`config.mk`:
```
export PLATFORM = ihp-sg13g2
export DESIGN_NAME = mem_arbiter_rr
export DESIGN_NICKNAME = d
export VERILOG_FILES = /design/src/rtl/rv32ima_pkg.sv /design/src/rtl/rr_picker.sv /design/src/rtl/mem_arbiter_rr.sv
export SDC_FILE = /design/constraint.sdc
export NUM_CORES = 1
export LEC_CHECK = 0
export BUFFER_PORTS_ARGS = -buffer_cell sg13g2_buf_2
export CAP_MARGIN = 20
export CORE_MARGIN = 35
export CORE_UTILIZATION = 45
export DETAILED_ROUTE_END_ITERATION = 8
export PLACE_DENSITY_LB_ADDON = 0.05
export SYNTH_ARGS = -nofsm -noshare
export SYNTH_HDL_FRONTEND = slang
export SYNTH_HIERARCHICAL = 1
export SYNTH_SLANG_ARGS = --single-unit
```
`constraint.sdc`:
```
create_clock -name clk -period 1.45 [get_ports clk]
set_clock_uncertainty 0.2 [all_clocks]
set_input_delay 0.145 -clock clk [delete_from_list [all_inputs] [get_ports clk]]
set_output_delay 0.145 -clock clk [all_outputs]
set_load 0.1 [all_outputs]
```
`src/rtl/rv32ima_pkg.sv`:
```
// Shared types for the round-robin memory arbiter: RAM status encoding,
// arbiter FSM states and a width helper used to size pointers and counters.
package rv32ima_pkg;

  typedef enum logic [1:0] {
    FREE   = 2'd0,
    BUSY   = 2'd1,
    ACCESS = 2'd2,
    ERROR  = 2'd3
  } ram_state_t;

  typedef enum logic [1:0] {
    IDLE  = 2'd0,
    ISSUE = 2'd1,
    RESP  = 2'd2
  } arb_state_t;

  // Bits needed to index n items, never less than one.
  function automatic int clog2_min1(input int n);
    return (n > 1) ? $clog2(n) : 1;
  endfunction

endpackage

```
`src/rtl/rr_picker.sv`:
```
// Combinational round-robin picker: first requester at or above ptr,
// wrapping to the lowest requester below ptr when none is found.
module rr_picker
  import rv32ima_pkg::*;
#(
  parameter int NCH = 2,
  parameter int PW  = clog2_min1(NCH)
) (
  input  logic [NCH-1:0] req,
  input  logic [PW-1:0]  ptr,
  output logic [NCH-1:0] grant,
  output logic [PW-1:0]  index
);

  logic found_s;

  // Upper pass from ptr, then a wrap-around pass from channel 0.
  always_comb begin
    grant   = '0;
    index   = '0;
    found_s = 1'b0;
    for (int j = 0; j < NCH; j++) begin
      if (!found_s && req[j] && (PW'(j) >= ptr)) begin
        grant[j] = 1'b1;
        index    = PW'(j);
        found_s  = 1'b1;
      end else begin
        found_s = found_s;
      end
    end
    for (int j = 0; j < NCH; j++) begin
      if (!found_s && req[j]) begin
        grant[j] = 1'b1;
        index    = PW'(j);
        found_s  = 1'b1;
      end else begin
        found_s = found_s;
      end
    end
  end

endmodule

```
`src/rtl/mem_arbiter_rr.sv`:
```
// Round-robin arbiter sharing one RAM port among NCH requesters; IDLE grants
// and latches a request, ISSUE drives the RAM, RESP pulses ready or err.
module mem_arbiter_rr
  import rv32ima_pkg::*;
#(
  parameter int NCH     = 2,
  parameter int AW      = 32,
  parameter int DW      = 32,
  parameter int TIMEOUT = 16
) (
  input  logic                     clk,
  input  logic                     rst,
  input  logic [NCH-1:0]           req_ren,
  input  logic [NCH-1:0]           req_wen,
  input  logic [NCH-1:0][AW-1:0]   req_addr,
  input  logic [NCH-1:0][DW-1:0]   req_wdata,
  input  logic [NCH-1:0][DW/8-1:0] req_strb,
  output logic [NCH-1:0]           req_ready,
  output logic [NCH-1:0]           req_err,
  output logic [DW-1:0]            req_rdata,
  output logic                     ram_ren,
  output logic                     ram_wen,
  output logic [AW-1:0]            ram_addr,
  output logic [DW-1:0]            ram_store,
  output logic [DW/8-1:0]          ram_strb,
  input  logic [DW-1:0]            ram_load,
  input  ram_state_t               ram_state
);

  localparam int PW = clog2_min1(NCH);
  localparam int CW = clog2_min1(TIMEOUT);
  localparam logic [CW-1:0] CNT_MAX = CW'(TIMEOUT - 1);

  arb_state_t     state_r;
  logic [PW-1:0]  ptr_r;
  logic [PW-1:0]  gidx_r;
  logic [NCH-1:0] grant_r;
  logic [CW-1:0]  cnt_r;
  logic [NCH-1:0] req_any_s;
  logic [NCH-1:0] pick_grant_s;
  logic [PW-1:0]  pick_idx_s;
  logic           conflict_s;

  assign req_any_s  = req_ren | req_wen;
  assign conflict_s = req_ren[pick_idx_s] & req_wen[pick_idx_s];

  rr_picker #(.NCH(NCH), .PW(PW)) u_picker (
    .req   (req_any_s),
    .ptr   (ptr_r),
    .grant (pick_grant_s),
    .index (pick_idx_s)
  );

  function automatic logic [PW-1:0] next_ptr(input logic [PW-1:0] g);
    return (g == PW'(NCH - 1)) ? '0 : g + PW'(1);
  endfunction

  // Arbiter FSM with all RAM-side and requester-side outputs registered.
  always_ff @(posedge clk) begin
    if (rst) begin
      state_r   <= IDLE;
      ptr_r     <= '0;
      gidx_r    <= '0;
      grant_r   <= '0;
      cnt_r     <= '0;
      ram_ren   <= 1'b0;
      ram_wen   <= 1'b0;
      ram_addr  <= '0;
      ram_store <= '0;
      ram_strb  <= '0;
      req_ready <= '0;
      req_err   <= '0;
      req_rdata <= '0;
    end else begin
      case (state_r)
        IDLE: begin
          if (|req_any_s) begin
            grant_r <= pick_grant_s;
            gidx_r  <= pick_idx_s;
            // A simultaneous read and write is rejected without touching the RAM.
            if (conflict_s) begin
              req_err <= pick_grant_s;
              ptr_r   <= next_ptr(pick_idx_s);
              state_r <= RESP;
            end else begin
              ram_ren   <= req_ren[pick_idx_s];
              ram_wen   <= req_wen[pick_idx_s];
              ram_addr  <= req_addr[pick_idx_s];
              ram_store <= req_wdata[pick_idx_s];
              ram_strb  <= req_strb[pick_idx_s];
              cnt_r     <= '0;
              state_r   <= ISSUE;
            end
          end
        end
        ISSUE: begin
          if ((ram_state == ACCESS) || (ram_state == ERROR) || (cnt_r == CNT_MAX)) begin
            ram_ren <= 1'b0;
            ram_wen <= 1'b0;
            ptr_r   <= next_ptr(gidx_r);
            state_r <= RESP;
            if (ram_state == ACCESS) begin
              req_ready <= grant_r;
              req_rdata <= ram_load;
            end else begin
              req_err <= grant_r;
            end
          end else begin
            cnt_r <= cnt_r + CW'(1);
          end
        end
        RESP: begin
          req_ready <= '0;
          req_err   <= '0;
          state_r   <= IDLE;
        end
        default: begin
          state_r <= IDLE;
        end
      endcase
    end
  end

endmodule

```
**Word-level counts from Yosys, hierarchy flattened**

Index checks and enable logic that the tools add are counted.

- Add/sub/neg operators: 3
- Multiply operators: 0
- Div/mod/pow operators: 0
- $lt $le $gt $ge: 2
- Eq/ne operators: 12
- Shift-type cells: 0
- Multiplexer cells: 47
- Bitwise logic cells: 3
- Reduce and logical (&&, ||, !) cells: 23

Operators with widths:

| operator | count |
|---|---|
| 32-bit 2-to-1 mux | 4 |
| 1-bit 2-to-1 mux | 22 |
| 4-bit 2-to-1 mux | 5 |
| 2-bit 2-to-1 mux | 9 |
| 2-bit inequality test, second input constant | 7 |
| 4-bit AND reduction | 3 |
| 3-bit AND reduction | 3 |
| 2-bit case mux with 2 select lines | 2 |
| 4-bit case mux with 2 select lines | 1 |
| 2-bit == test, second input constant | 3 |
| 1-bit case mux with 2 select lines | 3 |
| 2-bit case mux with 3 select lines | 1 |
| 5-bit AND reduction | 1 |
| 4-bit by 1-bit adder with 4-bit output, second input constant | 1 |
| 4-bit == test, second input constant | 1 |
| 1-bit logical AND | 4 |
| 2-bit AND reduction | 2 |
| 2-bit nonzero test | 2 |
| 1-bit logical NOT | 3 |
| 3-bit nonzero test | 1 |
| 1-bit adder, second input constant | 2 |
| 2-bit by 1-bit == test with 1-bit output, second input constant | 1 |
| 2-bit logical NOT | 1 |
| 1-bit logical OR | 2 |
| 6 further kinds | 6 |

- Bits in registers: 116
- Latch bits: 0
- Memory bits (writable): 0
- Bits in read-only memories: 0
- Input bits: 176
- Word-level logic and storage cells: 103
- Memories kept: 0

**Depth between registers and ports, before layout**

Gate-level depths: netlist (run 1).

- Word-level depth: 18
- Depth in mapped cells: 12

**By module**

The synthesis (run 1) kept the hierarchy.

By module, submodules not included:

| module | instances | cells an instance | area an instance (µm²) | seq. area each (µm²) |
|---|---|---|---|---|
| mem_arbiter_rr | 1 | 630 | 10,840.9 | 5,682.7 |
| rr_picker | 1 | 5 | 39.9 | 0.0 |

**Least setup slack after synthesis (run 1)**

OpenSTA, ideal clock, no wires.

- Path kind: input port to flip-flop
- Start: in req_ren[0]
- End: reg ram_store[10]
- Arrival: 1.115 ns
- Data required time: 1.120 ns
- Setup slack: 0.005 ns
- Stages on the path: 11
- Cell sequence: or2_1 -> nand2b_1 -> and2_1 -> buf_8 -> nand3b_1 -> buf_8 -> and4_1 -> buf_8 -> buf_4 -> nor2_1 -> nor3_1

- Longest elaborated chain between the ends: 17

RTL lines:

| item | line | text |
|---|---|---|
| start, declared | mem_arbiter_rr.sv:13 | `input logic [NCH-1:0] req_ren,` |
| 2-bit bitwise OR (*) | mem_arbiter_rr.sv:44 | `assign req_any_s = req_ren \| req_wen;` |
| 1-bit logical AND | rr_picker.sv:23 | `if (!found_s && req[j] && (PW'(j) >= ptr)) begin` |
| 1-bit 2-to-1 mux | rr_picker.sv:23 |  |
| 1-bit logical NOT | rr_picker.sv:23 |  |
| 1-bit logical AND | rr_picker.sv:23 |  |
| 1-bit 2-to-1 mux | rr_picker.sv:23 |  |
| 1-bit logical NOT | rr_picker.sv:32 | `if (!found_s && req[j]) begin` |
| 1-bit logical AND | rr_picker.sv:32 |  |
| 1-bit 2-to-1 mux | rr_picker.sv:32 |  |
| 1-bit logical NOT | rr_picker.sv:32 |  |
| 1-bit logical AND | rr_picker.sv:32 |  |
| 1-bit 2-to-1 mux (*) | rr_picker.sv:32 |  |
| via pick_idx_s | mem_arbiter_rr.sv:41 | `logic [PW-1:0] pick_idx_s;` |
| 1-bit 2-to-1 mux (implied by the code) (2 in a row) | mem_arbiter_rr.sv:45 | `assign conflict_s = req_ren[pick_idx_s] & req_wen[pick_idx_s];` |
| 1-bit bitwise AND | mem_arbiter_rr.sv:45 |  |
| 1-bit inverter (no source line) | n/a |  |
| 3-bit AND reduction (no source line) | n/a |  |
| end signal, assigned | mem_arbiter_rr.sv:89 | `ram_store <= req_wdata[pick_idx_s];` |
| end, declared | mem_arbiter_rr.sv:24 | `output logic [DW-1:0] ram_store,` |

Mark *: on every way through the listed nets, which the timed path passes. The rest lies on a longest branch. The select of a mux whose other input is x is not followed.
A chain may end at the register's enable or synchronous reset.

**Worst setup path after layout (run 1)**

- Start: reg ptr_r
- End: reg ram_addr[26]

- Longest elaborated chain between the ends: 17

RTL lines:

| item | line | text |
|---|---|---|
| start, declared | mem_arbiter_rr.sv:35 | `logic [PW-1:0] ptr_r;` |
| start signal, assigned | mem_arbiter_rr.sv:83 | `ptr_r <= next_ptr(pick_idx_s);` |
| start signal, assigned | mem_arbiter_rr.sv:100 | `ptr_r <= next_ptr(gidx_r);` |
| 1-bit greater-or-equal comparator (*) | rr_picker.sv:23 |  |
| 1-bit logical AND (*) | rr_picker.sv:23 |  |
| 1-bit 2-to-1 mux (*) | rr_picker.sv:23 |  |
| 1-bit logical NOT | rr_picker.sv:23 |  |
| 1-bit logical AND | rr_picker.sv:23 |  |
| 1-bit 2-to-1 mux | rr_picker.sv:23 |  |
| 1-bit logical NOT | rr_picker.sv:32 |  |
| 1-bit logical AND | rr_picker.sv:32 |  |
| 1-bit 2-to-1 mux | rr_picker.sv:32 |  |
| 1-bit logical NOT | rr_picker.sv:32 |  |
| 1-bit logical AND | rr_picker.sv:32 |  |
| 1-bit 2-to-1 mux (*) | rr_picker.sv:32 |  |
| via pick_idx_s | mem_arbiter_rr.sv:41 |  |
| 1-bit 2-to-1 mux (implied by the code) (2 in a row) | mem_arbiter_rr.sv:45 |  |
| 1-bit bitwise AND | mem_arbiter_rr.sv:45 |  |
| 1-bit inverter (no source line) | n/a |  |
| 3-bit AND reduction (no source line) | n/a |  |
| end signal, assigned | mem_arbiter_rr.sv:88 | `ram_addr <= req_addr[pick_idx_s];` |
| end, declared | mem_arbiter_rr.sv:23 | `output logic [AW-1:0] ram_addr,` |

Marked as above.

==> results of run 1 <==
[stage by stage]
| stage | hold WS, ns | worst slack, ns | TNS [ns] | utilization (%) |
|---|---|---|---|---|
| floorplan | 0.0508 | 0.00489 | 0 | - |
| global route | 0.0786 | -0.0451 | -0.213 | 81.9 |
| global placement | 0.0845 | -0.117 | -5.81 | 62.3 |
| finish | 0.0298 | 0.0484 | 0 | 81.9 |
| CTS | 0.0192 | 0.0215 | 0 | 81.1 |
| detailed placement | 0.0895 | -0.169 | -6.46 | 62.3 |
[worst max path at each step]
stage,startpoint,end,slack [ns],cells after the start
after global placement,req_ren[0],ram_addr[21],-0.12,9
after global routing,ptr_r,state_r[0],-0.05,8
after detailed placement,req_ren[0],ram_addr[26],-0.17,9
after CTS,ptr_r,ram_store[8],0.02,8
final,ptr_r,ram_addr[26],0.05,7
after floorplan,req_ren[0],ram_store[10],0.005,11
[cell usage after synthesis (all sizes together) (4+ instances only)]
cell / n / area [um2]
nor2b: 10 / 90.7
o21ai: 4 / 36.3
nor3: 71 / 644
a21oi: 42 / 381
dfrbpq: 116 / 5680
a221oi: 5 / 72.6
nor2: 142 / 1030
inv: 6 / 34.5
nand3: 7 / 63.5
buf: 53 / 602
nand2b: 9 / 81.6
mux2: 76 / 1380
nand2: 70 / 508
[tightest hold or removal path, cell delays in order]
cell      delay, ns
buf_2          0.06
buf_1          0.10
nand2b_1       0.05
a21oi_1        0.06
a22oi_1        0.08
o21ai_1        0.05
[state kept, by name, indices dropped and copies added (netlist names)]
| register | cells |
|---|---|
| state_r | 2 |
| req_rdata | 32 |
| ptr_r | 1 |
| cnt_r | 4 |
| ram_addr | 32 |
| ram_wen | 1 |
| req_ready | 2 |
| req_err | 2 |
| ram_store | 32 |
| ram_strb | 4 |
| gidx_r | 1 |
| ram_ren | 1 |
| grant_r | 2 |
[final cells by class]
type | instances | share of cell area (%)
Multi-Input combinational cell | 459 | 24.2
Inverter | 6 | 0.180
Clock inverter | 12 | 0.340
Timing Repair Buffer | 558 | 33.4
Sequential cell | 116 | 29.6
Tie cell | 116 | 4.38
Clock buffer | 49 | 7.83
[cell families (layout without fill, tap and decap cells)]
kind of cell | count (synthesis) | in the layout | synth area share, %
and+or+nand+nor | 328 | 328 | 24.2
AOI/OAI and AO/OA | 54 | 54 | 4.80
other | 1 | 116 | 0.0667
DFF | 116 | 116 | 52.2
xor gates and xnor gates | 1 | 1 | 0.133
muxes | 76 | 76 | 12.7
buffers and inverters | 59 | 625 | 5.85
[per-layer routing]
layer   wire, um  part of all wire [%]  vias to the layer above
Metal1         -                     -                     3471
Metal2     21700                    53                     3377
Metal3     17200                    43                      213
Metal4      1620                   4.0                        2
Metal5         9                 0.022                        -
[power by group through the flow]
stage	registers, W	logic [W]	clock network, W
floorplan	0.00649	0.00119	0
global placement	0.00510	0.00348	0
detailed placement	0.00511	0.00349	0
CTS	0.00508	0.00379	0.00461
global route	0.00512	0.00417	0.00481
finish	0.00509	0.00397	0.00460
[timing repair]
action	CTS	global route
hold endpoints to repair	112	0
hold buffers	173	0
setup buffers	0	6
pin swaps	0	6
endpoints found under the setup margin	1	59
gates resized for setup	1	30
==> flow_summary.toml, run 1 <==
[power]
ir_worst_vdd_mv = 8.55
combPwrFrac_pct = 29.1
p_int_w = 0.00964
power_density_nw_per_um2 = 712
p_seq_share_pct = 37.3
p_switching_w = 0.00403
pwr-share-clk_pct = 33.7
fin_total_pwr_w = 0.0137
switching_share_pct = 29.5
p_leak_nw = 473

[detailed_routing]
drc = 0
drtIter0Drc = 385
drt_pre_antenna_iters = 5
routed_via_density = 5.37
avgRoutedWirePerCell_um = 30.8
dr_total_vias = 7063
ant_nets = 0
wirelength_mm = 40.5

[critical_path]
r2r_cells = 7
rrSetupSlack_ns = 0.05
slowest_delay_ns = 0.21
crit_path_frequent_cell = "buf_2"
cp.required_ns = 1.49
r2r-start = "ptr_r"
path_max_fanout = 8
reg2reg_to = "ram_addr[26]"
crit_chain = "nand2b_1 > and2_2 > buf_2 > buf_2 > mux2_1 > nor2_1 > nor3_2"
worst_path_max_delay_cell = "mux2_1"
critPathKind = "flip-flop to flip-flop"
setup.worst_path.start_class = "flip-flop"
cp_top_family = "simple AND/OR/NAND/NOR gates"
worstPathArrival_ns = 1.44
crit_path_end_kind = "flip-flop"
path_buf_inv = 2

[timing]
slew_headroom_pct = 88.4
worst_pin_slew_ns = 0.290
post-route-period-util_pct = 96.7
setup_viol = 0
rsz0062_at_grt = "yes"
hold_violations = 0
min_period_ns = 1.40
max_freq_mhz = 713
finalMaxSlewViolations = 0
drv_fanout = 1

[floorplanning]
core_area_um2 = 23400
die_y_um = 226
rows = 40
die_area_um2 = 50900
tap_cells = 0
start_util_pct = 46.4
io_pins = 282
die_x_um = 226

[global_routing]
grt-busiest-layer = "Metal2"
grtUsagemetal4_pct = 0.335
grt_use_metal2_pct = 25.6
grt_pass1_wl_mm = 56.8
overflow = 0
grt_max_degree = 17
antenna_found_initial = 0
track_usage_pct = 10.0
use_metal3_pct = 15.3
first_global_vias = 7167

[synth]
synthFlopType = "dfrbpq_1"
synth_warnings = 4
synth_cells = 635
syn_avg_cell_area_um2 = 17.1
yosysSeqAreaShare_pct = 52.2
netlist_area_um2 = 10900
synth_seq_cells = 116
ys_types = 29

[status]
status = "finished, violations left"
violations = "fanout limit"

[layout]
fillCellCount = 812
layout.cells.most_common = "buf_2"
regArea_um2 = 5680
drive_above_1_share_pct = 29.1
final_cell_mix = "buf_2, dlygate4sd3_1, nor2_1, dfrbpq_1, tiehi"
nets = 1482
final_area_um2 = 19200
layout.cells.non_filler = 1316
multi_input_area_um2 = 4650
area_growth_pct = 76.5
diodes = 0

[clocking]
htreeDepth = 5
cts_tree = "done"
clkSlewWorstSetupHoldPaths_ns = 0.02
root_buffer = "buf_8"
clockBufferDepth = 3
clock_latency_ns = 0.36
cts_buffers = 49
cts.sinks = 116

[placement]
place.gp.congestion = 0.586
post-place-cells = 1076
place_area_um2 = 14600
portBuffers = 281
hpwl_mm = 26.5

[hold_path]
whs_endpoint = "ram_wen"
hp-class = "input pin to flip-flop"
hp-start = "req_wen[0]"
holdPathStages = 6

[job]
maxCapViolCount = 0
Note: power is estimated with default switching activity, not from simulation.
==> run 2: changes to the inputs <==
--- a/config.mk
+++ b/config.mk
@@ -10,6 +10,8 @@
 export CORE_MARGIN = 35
 export CORE_UTILIZATION = 45
+export CTS_CLUSTER_SIZE = 7
 export DETAILED_ROUTE_END_ITERATION = 8
 export PLACE_DENSITY_LB_ADDON = 0.05
+export SETUP_SLACK_MARGIN = 0.5
 export SYNTH_ARGS = -nofsm -noshare
 export SYNTH_HDL_FRONTEND = slang
--- a/constraint.sdc
+++ b/constraint.sdc
@@ -3,3 +3,3 @@
 set_input_delay 0.145 -clock clk [delete_from_list [all_inputs] [get_ports clk]]
 set_output_delay 0.145 -clock clk [all_outputs]
-set_load 0.1 [all_outputs]
+set_load 0.005 [all_outputs]
==> flow_summary.toml, run 2 <==
[placement]
place_area_um2 = 15000
dp_slack_ns = -0.226
portBuffers = 281
place.gp.congestion = 0.605
hpwl_mm = 27.3

[clocking]
clockBufferDepth = 3
cts.sinks = 116
root_buffer = "buf_8"
cts_buffers = 49
htreeDepth = 5

[synth]
yosysSeqAreaShare_pct = 52.2
synth_seq_cells = 116
synth_cells = 635
ys_types = 29
synth_most_common_cell = "nor2_1"
synth_warnings = 4
synth_common_cells = "nor2_1, dfrbpq_1, mux2_1, nor3_1, nand2_1"
synthFlopType = "dfrbpq_1"
syn_avg_cell_area_um2 = 17.1
netlist_area_um2 = 10900
synth_top_area_share_pct = 52.2
synthTopCellsByArea = "dfrbpq_1, mux2_1, nor2_1"
yosysTopAreaCell = "dfrbpq_1"

[timing]
worst-ep-kind = "sequential cell input"
postGrtWorstEndpoint = "cnt_r[1]$_SDFFE_PP0P_/D"

[status]
haltStage = "5_1_grt"
status = "stopped before the end"
firstError = "[ERROR DPL-0038] Utilization greater than 100%, impossible to legalize"

[global_routing]
grt_max_degree = 17

[floorplanning]
io_pins = 282
rows = 40
die_x_um = 226
die_y_um = 226
start_util_pct = 46.4
run 2: cell counts after synthesis:
Identical to the previous run, type by type.
run 2: cell families after synthesis:
family,count (synthesis),synth area share (%)
other,1,0.0667
AND/OR/NAND/NOR,328,24.2
buffers and inverters,59,5.85
flip-flops,116,52.2
AO/OA/AOI/OAI,54,4.80
XOR/XNOR,1,0.133
multiplexers,76,12.7
run 2: per-stage QoR:
step	cells	setup TNS, ns
3_5_place_dp	1077	-6.51
4_1_cts	1410	0
3_3_place_gp	1076	-3.19
2_1_floorplan	750	0
run 2: repair_timing:
action / CTS
pin swaps: 96
hold buffers: 173
resized for setup: 262
setup endpoints to repair: 222
hold endpoints to repair: 110
setup buffers: 99
==> run 3: changes to the inputs <==
Settings changed: CORE_UTILIZATION 45 to 40, CTS_CLUSTER_SIZE 7 to default, PLACE_DENSITY_LB_ADDON 0.05 to 0.15, SETUP_SLACK_MARGIN 0.5 to default.
Clock period 1.45 ns to 1.9 ns, I/O delays scaled along.
==> flow_summary.toml, run 3 (synthesis results as in run 1) <==
[layout]
fillCellCount = 1147
area_growth_pct = 73.1
drive_above_1_share_pct = 26.9
layout.cells.most_common = "buf_2"
layout.cells.non_filler = 1297
diodes = 0
top_regs = "ram_addr x32, ram_store x32, req_rdata x32"
nets = 1463
final_cell_mix = "buf_2, dlygate4sd3_1, nor2_1, dfrbpq_1, tiehi"

[critical_path]
reg2reg_to = "ram_addr[23]"
critPathKind = "flip-flop to flip-flop"
worstPathArrival_ns = 1.85
rrSetupSlack_ns = 0.09
slowest_delay_ns = 0.39
crit_chain = "nand2b_1 > and2_1 > buf_8 > buf_4 > buf_4 > mux2_1 > dlygate4sd3_1 > nor2_1 > nor3_1"
crit_path_end_kind = "flip-flop"
r2r-start = "ptr_r"
worst_path_max_delay_cell = "dlygate4sd3_1"
cp.required_ns = 1.94
crit_path_frequent_cell = "buf_4"
setup.worst_path.start_class = "flip-flop"
r2r_cells = 9
path_max_fanout = 8

[floorplanning]
rows = 42
start_util_pct = 41.6
die_area_um2 = 55200
io_pins = 282
tap_cells = 0
die_x_um = 235
core_area_um2 = 26100
die_y_um = 235

[detailed_routing]
drtIter0Drc = 360
dr_total_vias = 6622
drc = 0
ant_nets = 0
avgRoutedWirePerCell_um = 29.5
wirelength_mm = 38.2
drt_pre_antenna_iters = 4
routed_via_density = 5.11

[timing]
hold_violations = 0
setup_viol = 0
max_freq_mhz = 552
min_period_ns = 1.81
finalMaxSlewViolations = 0
drv_fanout = 1
slew_headroom_pct = 86.8
worst_pin_slew_ns = 0.332
post-route-period-util_pct = 95.3
rsz0062_at_grt = "yes"
fin_hold_ws_ns = 0.0416

[clocking]
htreeDepth = 5
clock_latency_ns = 0.37
clkSlewWorstSetupHoldPaths_ns = 0.02
root_buffer = "buf_8"
cts_tree = "done"
cts_buffers = 49
clockBufferDepth = 3
cts.sinks = 116

[hold_path]
holdPathStages = 5
whs_endpoint = "ram_ren"
hp-class = "input pin to flip-flop"
hp-start = "req_wen[0]"

[placement]
portBuffers = 281
post-place-cells = 1052
hpwl_mm = 27.0
place.gp.congestion = 0.606

[job]
maxCapViolCount = 0

[global_routing]
overflow = 0
grt_use_metal2_pct = 23.7
grt_max_degree = 17
antenna_found_initial = 0
first_global_vias = 7021
grt-busiest-layer = "Metal2"
track_usage_pct = 8.95
grt_pass1_wl_mm = 54.5
grtUsagemetal4_pct = 0.0623
use_metal3_pct = 13.1

[power]
p_leak_nw = 639
ir_worst_vdd_mv = 4.90
power_density_nw_per_um2 = 492
fin_total_pwr_w = 0.00927

[status]
status = "finished, violations left"
violations = "fanout limit"
-- run 3: per-layer routing --
metal | up-vias | wire (um)
Metal1 | 3432 | -
Metal2 | 3046 | 21500
Metal3 | 144 | 15700
Metal4 | 0 | 1030
Metal5 | - | 0
-- run 3: cell type report --
type	instances	area, um2	area share [%]
Sequential cell	116	5680	30.2
Multi-Input combinational cell	459	4550	24.2
Inverter	6	34.5	0.183
Timing Repair Buffer	539	6160	32.7
Clock inverter	12	65.3	0.347
Tie cell	116	842	4.47
Clock buffer	49	1500	7.98
-- run 3: worst max-delay path: cells and delay by family, from the launching register on --
family                 cells  cell delay [ns]
buffers and inverters      4             0.75
flip-flops                 1             0.19
multiplexers               1             0.17
AND/OR/NAND/NOR            4             0.37
-- run 3: worst max path at each step --
stage                     from             to  slack, ns  cells after the start
floorplan           req_ren[0]  ram_store[10]       0.43                     11
CTS                      ptr_r   ram_store[2]       0.03                      9
detailed placement  req_ren[0]   ram_addr[20]       0.19                     10
global placement    req_ren[0]   ram_addr[21]       0.19                     10
finish                   ptr_r   ram_addr[23]       0.09                      9
global route             ptr_r    ram_addr[1]      -0.02                      8
-- run 3: through the flow --
stage	area [um2]	TNS [ns]	setup WS [ns]	util (%)
2_1_floorplan	11700	0	0.428	-
3_3_place_gp	14200	0	0.191	54.5
4_1_cts	18800	0	0.0264	71.9
5_1_grt	18800	-0.0313	-0.0162	72.1
6_report	18800	0	0.0895	72.1
3_5_place_dp	14200	0	0.191	54.5
-- run 3: what timing repair did --
action,4_1_cts,5_1_grt
setup endpoints to repair,0,40
hold endpoints to repair,107,0
hold buffers,183,0
resized for setup,0,10
setup buffers,0,1
-- run 3: power breakdown --
group	switching [W]	internal (W)
registers	0.000120	0.00376
logic	0.000823	0.00105
clock network	0.00101	0.00251
total	0.00195	0.00732
==> run 4: changes to the inputs <==
Settings changed: ABC_CLOCK_PERIOD_IN_PS from default to 2100, CTS_CLUSTER_SIZE from default to 4.
Clock period 1.9 ns to 2.1 ns, I/O delays scaled along.
==> flow_summary.toml, run 4 (synthesis results as in run 1) <==
[floorplanning]
die_x_um = 235
core_area_um2 = 26100
die_y_um = 235
rows = 42
start_util_pct = 41.6
io_pins = 282
die_area_um2 = 55200
tap_cells = 0

[layout]
diodes = 0
layout.cells.most_common = "buf_2"
top_regs = "ram_addr x32, ram_store x32, req_rdata x32"
nets = 1461
final_cell_mix = "buf_2, dlygate4sd3_1, nor2_1, dfrbpq_1, tiehi"
area_growth_pct = 71.9
layout.cells.non_filler = 1295
drive_above_1_share_pct = 26.6

[power]
pwr-share-clk_pct = 37.8
combPwrFrac_pct = 20.2
p_switching_w = 0.00174
p_seq_share_pct = 42.0
switching_share_pct = 20.8
p_leak_nw = 644
p_int_w = 0.00662
fin_total_pwr_w = 0.00836
ir_worst_vdd_mv = 9.92
power_density_nw_per_um2 = 447

[timing]
max_freq_mhz = 515
rsz0062_at_grt = "no"
post-route-period-util_pct = 92.5
drv_fanout = 1
tns_ns = 0
setup_viol = 0
hold_violations = 0
min_period_ns = 1.94
worst_pin_slew_ns = 0.325
fin_hold_ws_ns = 0.0265
slew_headroom_pct = 87.0
finalMaxSlewViolations = 0

[job]
maxCapViolCount = 0

[critical_path]
cp.required_ns = 2.14
path_max_fanout = 8
r2r_cells = 8
slowest_delay_ns = 0.40
rrSetupSlack_ns = 0.16
crit_chain = "nand2b_1 > and2_1 > buf_1 > buf_1 > mux2_1 > dlygate4sd3_1 > nor2_1 > nor3_1"
critPathKind = "flip-flop to flip-flop"
setup.worst_path.start_class = "flip-flop"
crit_path_frequent_cell = "buf_1"
cp_top_family = "buffers and inverters"
worstPathArrival_ns = 1.98
worst_path_max_delay_cell = "dlygate4sd3_1"
crit_path_end_kind = "flip-flop"
path_buf_inv = 3
r2r-start = "ptr_r"
reg2reg_to = "ram_store[7]"

[detailed_routing]
dr_total_vias = 6744
routed_via_density = 5.21
drt_pre_antenna_iters = 4
drtIter0Drc = 367
wirelength_mm = 38.0
drc = 0
avgRoutedWirePerCell_um = 29.4
ant_nets = 0

[clocking]
cts_buffers = 49
root_buffer = "buf_8"
cts_setup_buffers = 0
cts_tree = "done"
clockBufferDepth = 3
cts.sinks = 116
clock_latency_ns = 0.36
clkSlewWorstSetupHoldPaths_ns = 0.02
htreeDepth = 5

[global_routing]
first_global_vias = 6946
overflow = 0
antenna_found_initial = 0
grt_pass1_wl_mm = 54.3
track_usage_pct = 8.88
grt_max_degree = 17

[hold_path]
hp-start = "req_wen[0]"
holdPathStages = 5
hp-class = "input pin to flip-flop"
whs_endpoint = "ram_wen"

[status]
violations = "fanout limit"
status = "finished, violations left"

[placement]
hpwl_mm = 27.4
post-place-cells = 1061
place.gp.congestion = 0.610
portBuffers = 281
[run 4: changes by cell type in the layout (fill, tap and decap cells not counted), sizes merged]
cell and delta:
buf +8, dlygate4sd3 -10
[run 4: how the worst max path moves through the flow]
stage / startpoint / endpoint / depth (start not counted)
after global placement: req_ren[0] / ram_addr[26] / 10
after CTS: ptr_r / ram_store[4] / 9
after global routing: ptr_r / ram_store[7] / 8
after floorplan: req_ren[0] / ram_store[10] / 11
final: ptr_r / ram_store[7] / 8
after detailed placement: req_ren[0] / ram_store[10] / 10
[run 4: tightest hold or removal path: stages]
cell and delay, ns:
buf_2 0.08, nand2b_1 0.04, a21oi_1 0.07, a22oi_1 0.10
o21ai_1 0.05
[run 4: stage by stage]
step	utilization, %	area (um2)	setup WS [ns]
after floorplan	-	11700	0.608
after global placement	54.7	14300	0.326
after detailed placement	54.7	14300	0.290
after CTS	71.5	18700	0.0595
after global routing	71.5	18700	0.00668
final	71.5	18700	0.158
[run 4: cell type report]
| class | instances | area, um2 |
|---|---|---|
| clock buffers | 49 | 1500 |
| clock inverters | 12 | 65.3 |
| fillers | 1151 | 7440 |
| inverters | 6 | 34.5 |
| multi-input cells | 459 | 4550 |
| flip-flops and latches | 116 | 5680 |
| tie cells | 116 | 842 |
| repair buffers | 537 | 6020 |
[run 4: metal layers]
layer	GRT usage, %	wire (um)
Metal3	12.9	15600
Metal2	23.3	21400
Metal4	0.537	1050
Metal5	0	0
[run 4: power by group through the flow]
stage	clock, W	combinational, W	sequential [W]
2_1_floorplan	0	0.000819	0.00352
3_3_place_gp	0	0.00132	0.00352
3_5_place_dp	0	0.00133	0.00353
5_1_grt	0.00332	0.00185	0.00354
6_report	0.00316	0.00169	0.00351
4_1_cts	0.00321	0.00166	0.00351
[run 4: timing repair]
action                                  4_1_cts  5_1_grt
endpoints found under the hold margin       108        0
endpoints found under the setup margin        0       18
hold buffers                                173        0
resized for setup                             0        5
